[src/rtl/tcbm_responder.sv]
// tcbm_responder
// Drive-side endpoint of the TCBM parallel link. It decodes two-phase host
// transactions (code byte, then data byte), passes written bytes to the local
// drive logic, and returns read bytes with a 2-bit status.
//
// Ports:
//   clock, _reset             system clock, asynchronous active-low reset
//   tcbm_data_in              DATA bus at the pins (sampled unsynchronized)
//   tcbm_data_out/_oe         DATA value toward the host and its output enable
//   tcbm_dav                  host DAV, active low, asynchronous to clock
//   tcbm_ack                  device ACK, active low
//   tcbm_status               STATUS[1:0] toward the host
//   rx_valid/rx_data/rx_is_cmd/rx_ready   written byte toward local logic
//   tx_valid/tx_data/tx_status/tx_ready   byte offered for a host read
//   timeout                   single-cycle pulse on a host-stall abort
//
// Optional feature: define TCBM_TIMEOUT_EN to abort host-wait states after
// TIMEOUT_CYCLES clocks without host progress. Without it, timeout is tied 0.

module tcbm_responder #(
    parameter int unsigned TIMEOUT_CYCLES = 65535
) (
    input  logic       clock,
    input  logic       _reset,
    input  logic [7:0] tcbm_data_in,
    output logic [7:0] tcbm_data_out,
    output logic       tcbm_data_oe,
    input  logic       tcbm_dav,
    output logic       tcbm_ack,
    output logic [1:0] tcbm_status,
    output logic       rx_valid,
    output logic [7:0] rx_data,
    output logic       rx_is_cmd,
    input  logic       rx_ready,
    input  logic       tx_valid,
    input  logic [7:0] tx_data,
    input  logic [1:0] tx_status,
    output logic       tx_ready,
    output logic       timeout
);

    localparam logic [7:0] CODE_CMD   = 8'h81;
    localparam logic [7:0] CODE_WRITE = 8'h82;
    localparam logic [7:0] CODE_READ  = 8'h83;

    typedef enum logic [2:0] {
        IDLE,
        CODE_ACK,
        BYTE_WAIT,
        RX_HOLD,
        RX_ACK,
        TX_WAIT,
        TX_ACK
    } state_t;

    // The counter is 16 bits wide, so the limit must fit in it.
    if (TIMEOUT_CYCLES == 0 || TIMEOUT_CYCLES > 65535) begin : g_bad_timeout
        $error("TIMEOUT_CYCLES must be in 1..65535");
    end

    state_t     state_q, state_d;
    logic [1:0] dav_sync_q;
    logic       dav_s;
    logic [7:0] code_q, code_d;
    logic       ack_q, ack_d;
    logic       oe_q, oe_d;
    logic [7:0] data_out_q, data_out_d;
    logic [1:0] status_q, status_d;
    logic       rx_valid_q, rx_valid_d;
    logic [7:0] rx_data_q, rx_data_d;
    logic       rx_is_cmd_q, rx_is_cmd_d;
    logic       tx_ready_q, tx_ready_d;

`ifdef TCBM_TIMEOUT_EN
    localparam logic [15:0] TIMEOUT_LAST = 16'(TIMEOUT_CYCLES - 1);
    logic [15:0] wait_cnt_q, wait_cnt_d;
    logic        timeout_q, timeout_d;
    logic        host_wait;

    // States in which the FSM is waiting on the host rather than local logic.
    assign host_wait = (state_q == CODE_ACK) || (state_q == BYTE_WAIT) ||
                       (state_q == RX_ACK)   || (state_q == TX_ACK);
    assign timeout   = timeout_q;
`else
    assign timeout   = 1'b0;
`endif

    // DAV is asynchronous; only the second synchronizer stage is used.
    assign dav_s = dav_sync_q[1];

    always_comb begin
        state_d     = state_q;
        code_d      = code_q;
        ack_d       = ack_q;
        oe_d        = oe_q;
        data_out_d  = data_out_q;
        status_d    = status_q;
        rx_valid_d  = rx_valid_q;
        rx_data_d   = rx_data_q;
        rx_is_cmd_d = rx_is_cmd_q;
        tx_ready_d  = 1'b0;
        case (state_q)
            IDLE: begin
                if (!dav_s) begin
                    code_d  = tcbm_data_in;
                    ack_d   = 1'b0;
                    state_d = CODE_ACK;
                end
            end
            CODE_ACK: begin
                if (dav_s) begin
                    ack_d = 1'b1;
                    if (code_q == CODE_CMD || code_q == CODE_WRITE || code_q == CODE_READ) begin
                        state_d = BYTE_WAIT;
                    end else begin
                        status_d = 2'b11;
                        state_d  = IDLE;
                    end
                end
            end
            BYTE_WAIT: begin
                if (!dav_s) begin
                    if (code_q == CODE_READ) begin
                        state_d = TX_WAIT;
                    end else begin
                        rx_data_d   = tcbm_data_in;
                        rx_is_cmd_d = (code_q == CODE_CMD);
                        rx_valid_d  = 1'b1;
                        state_d     = RX_HOLD;
                    end
                end
            end
            RX_HOLD: begin
                // ACK is withheld until local logic takes the byte.
                if (rx_ready) begin
                    rx_valid_d = 1'b0;
                    ack_d      = 1'b0;
                    status_d   = 2'b00;
                    state_d    = RX_ACK;
                end
            end
            RX_ACK: begin
                if (dav_s) begin
                    ack_d   = 1'b1;
                    state_d = IDLE;
                end
            end
            TX_WAIT: begin
                if (tx_valid) begin
                    data_out_d = tx_data;
                    oe_d       = 1'b1;
                    status_d   = tx_status;
                    ack_d      = 1'b0;
                    tx_ready_d = 1'b1;
                    state_d    = TX_ACK;
                end
            end
            TX_ACK: begin
                if (dav_s) begin
                    oe_d    = 1'b0;
                    ack_d   = 1'b1;
                    state_d = IDLE;
                end
            end
            default: state_d = IDLE;
        endcase
`ifdef TCBM_TIMEOUT_EN
        // Host progress has priority; the stall counter only runs while the
        // FSM is parked in a host-wait state.
        wait_cnt_d = wait_cnt_q;
        timeout_d  = 1'b0;
        if (state_d != state_q) begin
            wait_cnt_d = '0;
        end else if (host_wait) begin
            if (wait_cnt_q == TIMEOUT_LAST) begin
                timeout_d  = 1'b1;
                ack_d      = 1'b1;
                oe_d       = 1'b0;
                state_d    = IDLE;
                wait_cnt_d = '0;
            end else begin
                wait_cnt_d = wait_cnt_q + 16'd1;
            end
        end
`endif
    end

    always_ff @(posedge clock or negedge _reset) begin
        if (!_reset) begin
            state_q     <= IDLE;
            dav_sync_q  <= 2'b11;
            code_q      <= 8'h00;
            ack_q       <= 1'b1;
            oe_q        <= 1'b0;
            data_out_q  <= 8'h00;
            status_q    <= 2'b00;
            rx_valid_q  <= 1'b0;
            rx_data_q   <= 8'h00;
            rx_is_cmd_q <= 1'b0;
            tx_ready_q  <= 1'b0;
`ifdef TCBM_TIMEOUT_EN
            wait_cnt_q  <= '0;
            timeout_q   <= 1'b0;
`endif
        end else begin
            state_q     <= state_d;
            dav_sync_q  <= {dav_sync_q[0], tcbm_dav};
            code_q      <= code_d;
            ack_q       <= ack_d;
            oe_q        <= oe_d;
            data_out_q  <= data_out_d;
            status_q    <= status_d;
            rx_valid_q  <= rx_valid_d;
            rx_data_q   <= rx_data_d;
            rx_is_cmd_q <= rx_is_cmd_d;
            tx_ready_q  <= tx_ready_d;
`ifdef TCBM_TIMEOUT_EN
            wait_cnt_q  <= wait_cnt_d;
            timeout_q   <= timeout_d;
`endif
        end
    end

    assign tcbm_ack      = ack_q;
    assign tcbm_data_oe  = oe_q;
    assign tcbm_data_out = data_out_q;
    assign tcbm_status   = status_q;
    assign rx_valid      = rx_valid_q;
    assign rx_data       = rx_data_q;
    assign rx_is_cmd     = rx_is_cmd_q;
    assign tx_ready      = tx_ready_q;

endmodule

[config.mk]
export PLATFORM = ihp-sg13g2
export DESIGN_NAME = tcbm_responder
export DESIGN_NICKNAME = d
export VERILOG_FILES = /design/src/rtl/tcbm_responder.sv
export SDC_FILE = /design/constraint.sdc
export NUM_CORES = 1
export LEC_CHECK = 0
export ABC_CLOCK_PERIOD_IN_PS = 1500
export BUFFER_PORTS_ARGS = -buffer_cell sg13g2_buf_2
export CELL_PAD_IN_SITES_DETAIL_PLACEMENT = 1
export CELL_PAD_IN_SITES_GLOBAL_PLACEMENT = 1
export CORE_MARGIN = 22
export CORE_UTILIZATION = 43
export CTS_BUF_LIST = sg13g2_buf_4 sg13g2_buf_8
export DETAILED_ROUTE_END_ITERATION = 10
export PLACE_DENSITY_LB_ADDON = 0.1
export SKIP_CTS_REPAIR_TIMING = 1
export SLEW_MARGIN = 25
export SYNTH_ARGS = -nofsm -noshare
export SYNTH_HDL_FRONTEND = slang
export SYNTH_SLANG_ARGS = --single-unit
[constraint.sdc]
create_clock -name clock -period 1.5 [get_ports clock]
set_clock_uncertainty 0.15 [all_clocks]
set_input_delay 0 -clock clock [delete_from_list [all_inputs] [get_ports clock]]
set_output_delay 0 -clock clock [all_outputs]
set_load 0.05 [all_outputs]
[ihp-sg13g2_excerpts/config.mk]
# Some lines of ihp-sg13g2/config.mk
# A value set with ?= is a default, which the design's own settings replace.
export DONT_USE_CELLS += \
sg13g2_lgcp_1 \
sg13g2_sighold \
sg13g2_slgcp_1 \
sg13g2_dfrbp_2
export IO_PLACER_V ?= Metal2
export IO_PLACER_H ?= Metal3
export MIN_ROUTING_LAYER    ?= Metal2
export MAX_ROUTING_LAYER    ?= Metal5
[ihp-sg13g2_excerpts/tech.lef]
# Some lines of ihp-sg13g2/lef/sg13g2_tech.lef
LAYER Metal1
  TYPE ROUTING ;
  DIRECTION HORIZONTAL ;
  PITCH 0.42 ;
  WIDTH 0.16 ;
END Metal1
LAYER Metal2
  TYPE ROUTING ;
  DIRECTION VERTICAL ;
  PITCH 0.48 ;
  WIDTH 0.20 ;
END Metal2
LAYER Metal3
  TYPE ROUTING ;
  DIRECTION HORIZONTAL ;
  PITCH 0.42 ;
  WIDTH 0.20 ;
END Metal3
LAYER Metal4
  TYPE ROUTING ;
  DIRECTION VERTICAL ;
  PITCH 0.48 ;
  WIDTH 0.20 ;
END Metal4
LAYER Metal5
  TYPE ROUTING ;
  DIRECTION HORIZONTAL ;
  PITCH 0.42 ;
  WIDTH 0.20 ;
END Metal5
# Some lines of ihp-sg13g2/lef/sg13g2_stdcell.lef
SITE CoreSite
  CLASS CORE ;
  SIZE 0.48 BY 3.78 ;
END CoreSite
[ihp-sg13g2_excerpts/setRC.tcl]
# Some lines of ihp-sg13g2/setRC.tcl
# kohm/um and pF/um, for estimates until the routed wires are extracted.
set_layer_rc -layer Metal2 -resistance 2.53519E-03 -capacitance 1.69121E-04
set_layer_rc -layer Metal3 -resistance 1.54329E-03 -capacitance 1.82832E-04
set_layer_rc -layer Metal4 -resistance 6.31424E-04 -capacitance 1.66454E-04
set_layer_rc -layer Metal5 -resistance 6.84051E-04 -capacitance 8.57431E-05
set_wire_rc -signal -resistance 2.07259E-03 -capacitance 1.73072E-04
set_wire_rc -clock -resistance 2.48603E-03 -capacitance 1.44812E-04
[ihp-sg13g2_excerpts/cells.lib]
/* An excerpt, not the whole library; the values are those that the flow read. Cells: for some kinds
   of gate, the type with the most total area after synthesis. Some cells of the worst setup path
   after synthesis are included. Some of that path's arcs have their delay table, in full. Other
   cells, attributes and tables are omitted. */
/* ihp-sg13g2/lib/sg13g2_stdcell_typ_1p20V_25C.lib */
library (sg13g2_stdcell_typ_1p20V_25C) {
  delay_model : table_lookup;
  capacitive_load_unit (1,pf);
  leakage_power_unit : "1pW";
  time_unit : "1ns";
  voltage_unit : "1V";
  nom_temperature : 25;
  nom_voltage : 1.2;
  operating_conditions (sg13g2_stdcell_typ_1p20V_25C) {
    process : 1;
    temperature : 25;
    voltage : 1.2;
  }
  lu_table_template (TIMING_DELAY_7x7ds1) {
    variable_1 : input_net_transition;
    variable_2 : total_output_net_capacitance;
  }
  cell (sg13g2_a21oi_1) {
    area : 9.072;
    cell_leakage_power : 114.477;
    pin (Y) {
      direction : "output";
      function : "!((A1*A2)+B1)";
    }
    pin (A1) {
      direction : "input";
      capacitance : 0.00301392;
    }
    pin (A2) {
      direction : "input";
      capacitance : 0.00304949;
    }
    pin (B1) {
      direction : "input";
      capacitance : 0.00287829;
    }
  }
  cell (sg13g2_dfrbpq_1) {
    area : 48.9888;
    cell_leakage_power : 510.516;
    pin (Q) {
      direction : "output";
      function : "IQ";
    }
    pin (CLK) {
      direction : "input";
      capacitance : 0.00276968;
    }
    pin (D) {
      direction : "input";
      capacitance : 0.00141962;
    }
    pin (RESET_B) {
      direction : "input";
      capacitance : 0.00508666;
    }
    ff (IQ,IQN) {
      clear : "RESET_B'";
      clocked_on : "CLK";
      next_state : "D";
    }
  }
  cell (sg13g2_mux2_1) {
    area : 18.144;
    cell_leakage_power : 246.339;
    pin (X) {
      direction : "output";
      function : "(!S*A0)+(S*A1)";
    }
    pin (A0) {
      direction : "input";
      capacitance : 0.00278055;
    }
    pin (A1) {
      direction : "input";
      capacitance : 0.00288461;
    }
    pin (S) {
      direction : "input";
      capacitance : 0.00505031;
    }
  }
  cell (sg13g2_nand2_2) {
    area : 10.8864;
    pin (Y) {
      direction : "output";
      function : "!(A*B)";
      timing () {
        related_pin : "B";
        timing_sense : negative_unate;
        timing_type : combinational;
        cell_rise (TIMING_DELAY_7x7ds1) {
          index_1 ("0.0186, 0.0966, 0.174, 0.3294, 0.6408, 1.263, 2.5074");
          index_2 ("0.001, 0.0468, 0.078, 0.1296, 0.216, 0.36, 0.6");
          values ( \
            "0.0246127, 0.0903247, 0.133784, 0.205462, 0.325464, 0.525477, 0.858124", \
            "0.0487727, 0.133504, 0.17829, 0.250165, 0.370137, 0.570481, 0.902809", \
            "0.0611994, 0.168046, 0.21761, 0.292105, 0.412426, 0.612261, 0.945095", \
            "0.0776601, 0.22231, 0.28416, 0.370306, 0.49817, 0.700453, 1.03333", \
            "0.0970966, 0.301209, 0.384331, 0.496352, 0.649772, 0.871069, 1.21215", \
            "0.117837, 0.402762, 0.52099, 0.672913, 0.87744, 1.15228, 1.53852", \
            "0.135257, 0.528177, 0.697817, 0.918504, 1.20165, 1.57283, 2.06489" \
          );
        }
      }
    }
    pin (A) {
      direction : "input";
      capacitance : 0.00559162;
    }
    pin (B) {
      direction : "input";
      capacitance : 0.00571313;
    }
  }
  cell (sg13g2_nor4_2) {
    area : 21.7728;
    pin (Y) {
      direction : "output";
      function : "!(A+B+C+D)";
      timing () {
        related_pin : "C";
        timing_sense : negative_unate;
        timing_type : combinational;
        cell_rise (TIMING_DELAY_7x7ds1) {
          index_1 ("0.0186, 0.0966, 0.174, 0.3294, 0.6408, 1.263, 2.5074");
          index_2 ("0.001, 0.0468, 0.078, 0.1296, 0.216, 0.36, 0.6");
          values ( \
            "0.0914896, 0.366506, 0.550948, 0.855455, 1.36546, 2.2153, 3.6316", \
            "0.115165, 0.392629, 0.577629, 0.883228, 1.39341, 2.24354, 3.6603", \
            "0.13108, 0.416917, 0.602156, 0.908036, 1.41844, 2.26848, 3.6865", \
            "0.153907, 0.466131, 0.653109, 0.959166, 1.47017, 2.32141, 3.73868", \
            "0.184139, 0.555214, 0.753106, 1.06475, 1.57717, 2.42881, 3.84633", \
            "0.230443, 0.693614, 0.92144, 1.25852, 1.78741, 2.64101, 4.05772", \
            "0.308915, 0.898428, 1.17894, 1.57503, 2.16212, 3.05847, 4.48963" \
          );
        }
      }
    }
    pin (A) {
      direction : "input";
      capacitance : 0.00575888;
    }
    pin (B) {
      direction : "input";
      capacitance : 0.00571716;
    }
    pin (C) {
      direction : "input";
      capacitance : 0.00567206;
    }
    pin (D) {
      direction : "input";
      capacitance : 0.00553397;
    }
  }
  cell (sg13g2_o21ai_1) {
    area : 9.072;
    cell_leakage_power : 126.64;
    pin (Y) {
      direction : "output";
      function : "!((A1+A2)*B1)";
    }
    pin (A1) {
      direction : "input";
      capacitance : 0.00337155;
    }
    pin (A2) {
      direction : "input";
      capacitance : 0.0033406;
    }
    pin (B1) {
      direction : "input";
      capacitance : 0.00320963;
    }
  }
}
* Word-level counts from Yosys, hierarchy flattened
Index checks and enable logic that the tools add are counted.
** Word-level totals
- Register bits after elaboration :: 36
- Latch bits :: 0
- Memory bits (writable) :: 0
- ROM bits :: 0
- Bits of input ports :: 23
- Output and inout bits :: 24
- Word-level logic and storage cells :: 76
- Memories :: 0
** Operators by class
- Add/subtract/negate cells :: 0
- Multiply operators :: 0
- Div/mod/pow operators :: 0
- Magnitude comparators :: 0
- Eq/ne operators :: 19
- Shifts and indexed selects :: 0
- Mux-type cells :: 27
- Bitwise gates (word level) :: 2
- Reduce and logical (&&, ||, !) cells :: 17
** Operator list (count)
- $eq 8x8->1 const B :: 3
- $mux 3 :: 7
- $pmux 3 s6 :: 1
- $ne 2x2->1 const B :: 8
- $mux 1 :: 10
- $mux 2 :: 5
- $reduce_and 5->1 :: 2
- $eq 3x3->1 const B :: 3
- $eq 3x2->1 const B :: 2
- $pmux 2 s3 :: 1
- $reduce_and 3->1 :: 2
- $reduce_and 6->1 :: 1
- $ne 2x1->1 const B :: 2
- $pmux 1 s2 :: 2
- $pmux 1 s4 :: 1
- $reduce_and 2->1 :: 2
- $reduce_and 4->1 :: 1
- $reduce_bool 2->1 :: 2
- $reduce_bool 4->1 :: 1
- $eq 3x1->1 const B :: 1
- $logic_not 3->1 :: 1
- $reduce_bool 3->1 :: 1
- $reduce_or 3->1 :: 1
- $logic_or 1x1->1 :: 2
- other kinds (2) :: 3

* Longest topological paths before layout
- Depth in word-level cells :: 6
- Mapped depth :: 6

* Worst setup path after synthesis
Ideal clock, no wire load.
- Path type :: flip-flop to flip-flop
- Start point :: register code_q[5]
- End point :: register rx_data_q[0], in the netlist rx_data[0]
- Data arrival time :: 0.909 ns
- Required time :: 1.227 ns
- Path slack :: 0.318 ns
- Stages on the path, launching flop included :: 6
- Cells stage by stage :: dfrbpq_1 nand2b_1 nor4_2 nand3_1 nand2_2 mux2_1
** On the way
- Cells in the longest elaborated chain, start to end :: 3
** RTL lines
- start, declared :: line 64 : logic [7:0] code_q, code_d;
- start signal, assigned :: line 208 : code_q <= code_d;
- $eq 8x8->1 :: line 123 : if (code_q == CODE_READ) begin
- $not 1->1 (no line)
- $reduce_and 3->1 (no line)
- end signal, assigned :: line 214 : rx_data_q <= rx_data_d;
- end, declared :: line 70 : logic [7:0] rx_data_q, rx_data_d;
No other way between the ends.
A chain may end at the register's enable or synchronous reset.

* Final worst setup path
- Start point :: register state_q[0]
- End point :: register data_out_q[3], in the netlist tcbm_data_out[3]
** On the way
- Cells in the longest elaborated chain, start to end :: 2
** RTL lines
- start, declared :: line 61 : state_t state_q, state_d;
- start signal, assigned :: line 206 : state_q <= state_d;
- $eq 3x3->1 :: line 102 : case (state_q)
- $reduce_and 2->1 (no line)
- end signal, assigned :: line 211 : data_out_q <= data_out_d;
- end, declared :: line 67 : logic [7:0] data_out_q, data_out_d;
No other way between the ends.

* Cells and area after synthesis, for the excerpt's cell types
** Cells by type
- dfrbpq_1 :: count 36, total area 1763.6 um2
- mux2_1 :: count 26, total area 471.7 um2
- o21ai_1 :: count 13, total area 117.9 um2
- a21oi_1 :: count 7, total area 63.5 um2
- nor4_2 :: count 1, total area 21.8 um2
- nand2_2 :: count 1, total area 10.9 um2
- other types (18) :: count 52, total area 439.0 um2
- total :: count 136, total area 2888.5 um2

* Slew, load and delay along the worst setup path after synthesis
Ideal clock, no wire load.
** Launch
- Path type :: flip-flop to flip-flop
- Launch clock arrival :: 0.0000 ns
** Arc by arc
- dfrbpq_1 :: pins CLK to Q, edges rise to fall, input slew 0.0000 ns, output load 0.0050 pF, cell delay 0.1552 ns
- nand2b_1 :: pins A_N to Y, edges fall to fall, input slew 0.0261 ns, output load 0.0056 pF, cell delay 0.0857 ns
- nor4_2 :: pins C to Y, edges fall to rise, input slew 0.0487 ns, output load 0.0147 pF, cell delay 0.1831 ns
- nand3_1 :: pins C to Y, edges rise to fall, input slew 0.1847 ns, output load 0.0114 pF, cell delay 0.1723 ns
- nand2_2 :: pins B to Y, edges fall to rise, input slew 0.1277 ns, output load 0.0408 pF, cell delay 0.1351 ns
- mux2_1 :: pins S to X, edges rise to fall, input slew 0.1112 ns, output load 0.0014 pF, cell delay 0.1773 ns
** End of the path
- Data arrival time :: 0.9086 ns
- Required time :: 1.2266 ns
- Path slack :: 0.3179 ns

==> reports/results.tsv <==
stage	metric	value	unit
yosys	synth-compound-area-share	7.16	%
critical_path	crit_path_max_fanout	8	
floorplan	core_area	0.00648	sq mm
critical_path	crit_path_end_kind	flip-flop	
timing	slew_headroom	90.7	%
drt	drt_iter0_markers	26	
yosys	synth_comb_area_leader	multiplexers	
global_routing	gr-total-overflow	0	
pwr	power.internal	2.55	mW
timing	fmax	746	MHz
final_layout	area_delta_synth_final	33.7	%
pwr	p_leak	172	nW
global_routing	antenna_found_initial	0	
yosys	synth_flop_cell	dfrbpq_1	
cts	insertion_delay	0.23	ns
pwr	ir_drop	9.11	mV
final_layout	nets	243	
yosys	synthXorXnorAreaFrac	0	%
yosys	synth-simple-area-share	11.7	%
pwr	p_clk_share	12.2	%
pwr	seqPwrFrac	53.7	%
place	dpl.cell_count	186	
yosys	yosys-top-cells-area	dfrbpq_1, mux2_1, o21ai_1, a21oi_1, nand2b_1	
timing	holdWs	0.0479	ns
floorplan	num_rows	21	
final_layout	instances_no_fill	222	
floorplan	die_area	0.0159	sq mm
yosys	syn_avg_cell_area	21.2	sq um
yosys	synthCells	136	
critical_path	critical_path_class	flip-flop to flip-flop	
timing	fanout_violations	0	
global_routing	first_global_vias	1312	
timing	min_period	1.34	ns
critical_path	critPathLaunchType	flip-flop	
yosys	syn-num-nets	159	
yosys	syn_area	0.00289	sq mm
timing	hold_violations	0	
drt	routed_wl	5930	um
timing	setup-tns-final	0	ns
final_layout	drive_above_1_share	26.6	%
cts	root_buffer	buf_4	
drt	drc	0	
min_path	min_path_type	flip-flop to flip-flop	
cts	cts_tree	done	
drt	dr.pass1.iters	4	
yosys	muxShareOfSynthArea	17.0	%
yosys	synth_seq_cells	36	
timing	rsz0062_at_grt	false	
drt	metal2Wirelength	3330	um
drt	wl_metal4	0	um
global_routing	track_usage	5.22	%
yosys	ys_types	24	
critical_path	critPathRequiredTime	1.46	ns
global_routing	grt_max_degree	9	
run_status	status	completed	
place	gp_congestion	0.499	
flow_run	cap_viol_max_count	0	
pwr	p_comb_share	34.1	%
pwr	pwr_density_cell	953	mW/mm^2
pwr	switchingPower	1.13	mW
yosys	synth_top_cell_by_area	dfrbpq_1	
cts	path_clk_slew	0.04	ns
critical_path	crit_arrival	1.30	ns
floorplan	fp.dieH	126	um
floorplan	initial_utilization	44.6	%
floorplan	die_x	126	um
yosys	ys.warnings.count	1	
place	io_buffers	45	
drt	antenna_left	0	
pwr	sw_frac_of_total	30.6	%
floorplan	io_pins	47	
timing	final_max_slew_viol_count	0	
final_layout	antenna_cells	0	
timing	period_share	89.4	%
drt	dr_total_vias	1228	
yosys	synth_top_area_share	61.1	%
place	dp_hpwl	4440	um
global_routing	grt_pass1_wl	8780	um
drt	via_per_inst	5.53	
cts	cts_max_level	3	
yosys	seq_area_frac_synth	61.1	%
yosys	synth_commonest_cells	dfrbpq_1, mux2_1, o21ai_1, inv_1, nand2_1	
floorplan	taps	0	
cts	cts_buffers	9	
final_layout	fill_cells	402	
cts	cts_buffer_depth	2	
timing	tightestPinTransition	0.233	ns
cts	clock_sinks	36	
drt	wl_per_cell	26.7	um
yosys	synth.most_common_cell	dfrbpq_1	
drt	metal3WireLength	2590	um
timing	setup_viol	0	
worst paths after layout:
path,start,endpoint,slack (ns),cells past startpoint
max in group asynchronous,_reset,code_q[4],0.50,4
worst max register to register,state_q[0],tcbm_data_out[3],0.16,4
worst min-delay path,dav_sync_q[0],dav_sync_q[1],0.05,0
worst min register to register,dav_sync_q[0],dav_sync_q[1],0.05,0
worst max-delay path,state_q[0],tcbm_data_out[3],0.16,4
min in group asynchronous,_reset,tcbm_ack,0.24,2
critical path: stages, from the launching register on:
cell	delay, ns
dfrbpq_1	0.28
nand2b_1	0.13
nor2_1	0.12
mux2_1	0.18
dlygate4sd3_1	0.37
power by group through the flow:
stage / clock network [mW] / registers (mW) / logic, mW
2_1_floorplan: 0 / 2.31 / 0.532
3_3_place_gp: 0 / 1.98 / 1.20
3_5_place_dp: 0 / 1.99 / 1.22
4_1_cts: 0.466 / 1.98 / 1.22
5_1_grt: 0.505 / 2.01 / 1.34
6_report: 0.449 / 1.97 / 1.26
flip-flops by register name (all words and copies together) (netlist names):
signal	count
tcbm_data_oe	1
tcbm_ack	1
code_q	8
state_q	3
tcbm_data_out	8
tx_ready	1
dav_sync_q	2
rx_is_cmd	1
tcbm_status	2
rx_valid	1
rx_data	8
routing by layer:
metal   global-route usage [%]  vias to the layer above  share of wire [%]
Metal5                       0                        -                  0
Metal4                       0                        0                  0
Metal3                    7.88                        0                 44
Metal2                    13.7                      559                 56
Metal1                       -                      669                  -
cells by family after synthesis:
kind of cell	count (synthesis)
AND/OR/NAND/NOR	37
multiplexers	27
flip-flops	36
AO/OA/AOI/OAI	22
buffers and inverters	13
other	1
layout by cell type, fill, tap and decap left out, types with 3 or more instances in the layout:
cell type / count
a21oi_1: 7
buf_1: 9
buf_2: 46
buf_4: 9
dfrbpq_1: 36
dlygate4sd3_1: 23
inv_1: 12
mux2_1: 26
nand2_1: 8
nand2b_1: 7
nand3_1: 3
nor2_1: 6
nor3_1: 3
o21ai_1: 13
or2_1: 3
cell type report:
cell class | instances | area [sq um] | area share, %
clock buffer | 9 | 131 | 3.38
clock inverter | 4 | 21.8 | 0.564
inverter | 8 | 43.5 | 1.13
multi-input combinational | 86 | 1040 | 26.8
sequential | 36 | 1760 | 45.7
tie | 1 | 7.26 | 0.188
timing repair buffer | 78 | 858 | 22.2
through the flow:
step / util (%) / setup slack [ns] / cell area (sq um) / power (mW)
global placement: 51.5 / 0.273 / 3330 / 3.18
CTS: 53.8 / 0.208 / 3490 / 3.67
detailed placement: 51.5 / 0.219 / 3330 / 3.21
finish: 59.6 / 0.160 / 3860 / 3.68
global route: 59.6 / 0.0833 / 3860 / 3.86
floorplan: - / 0.318 / 2890 / 2.84
(Power assumes the default switching activity.)
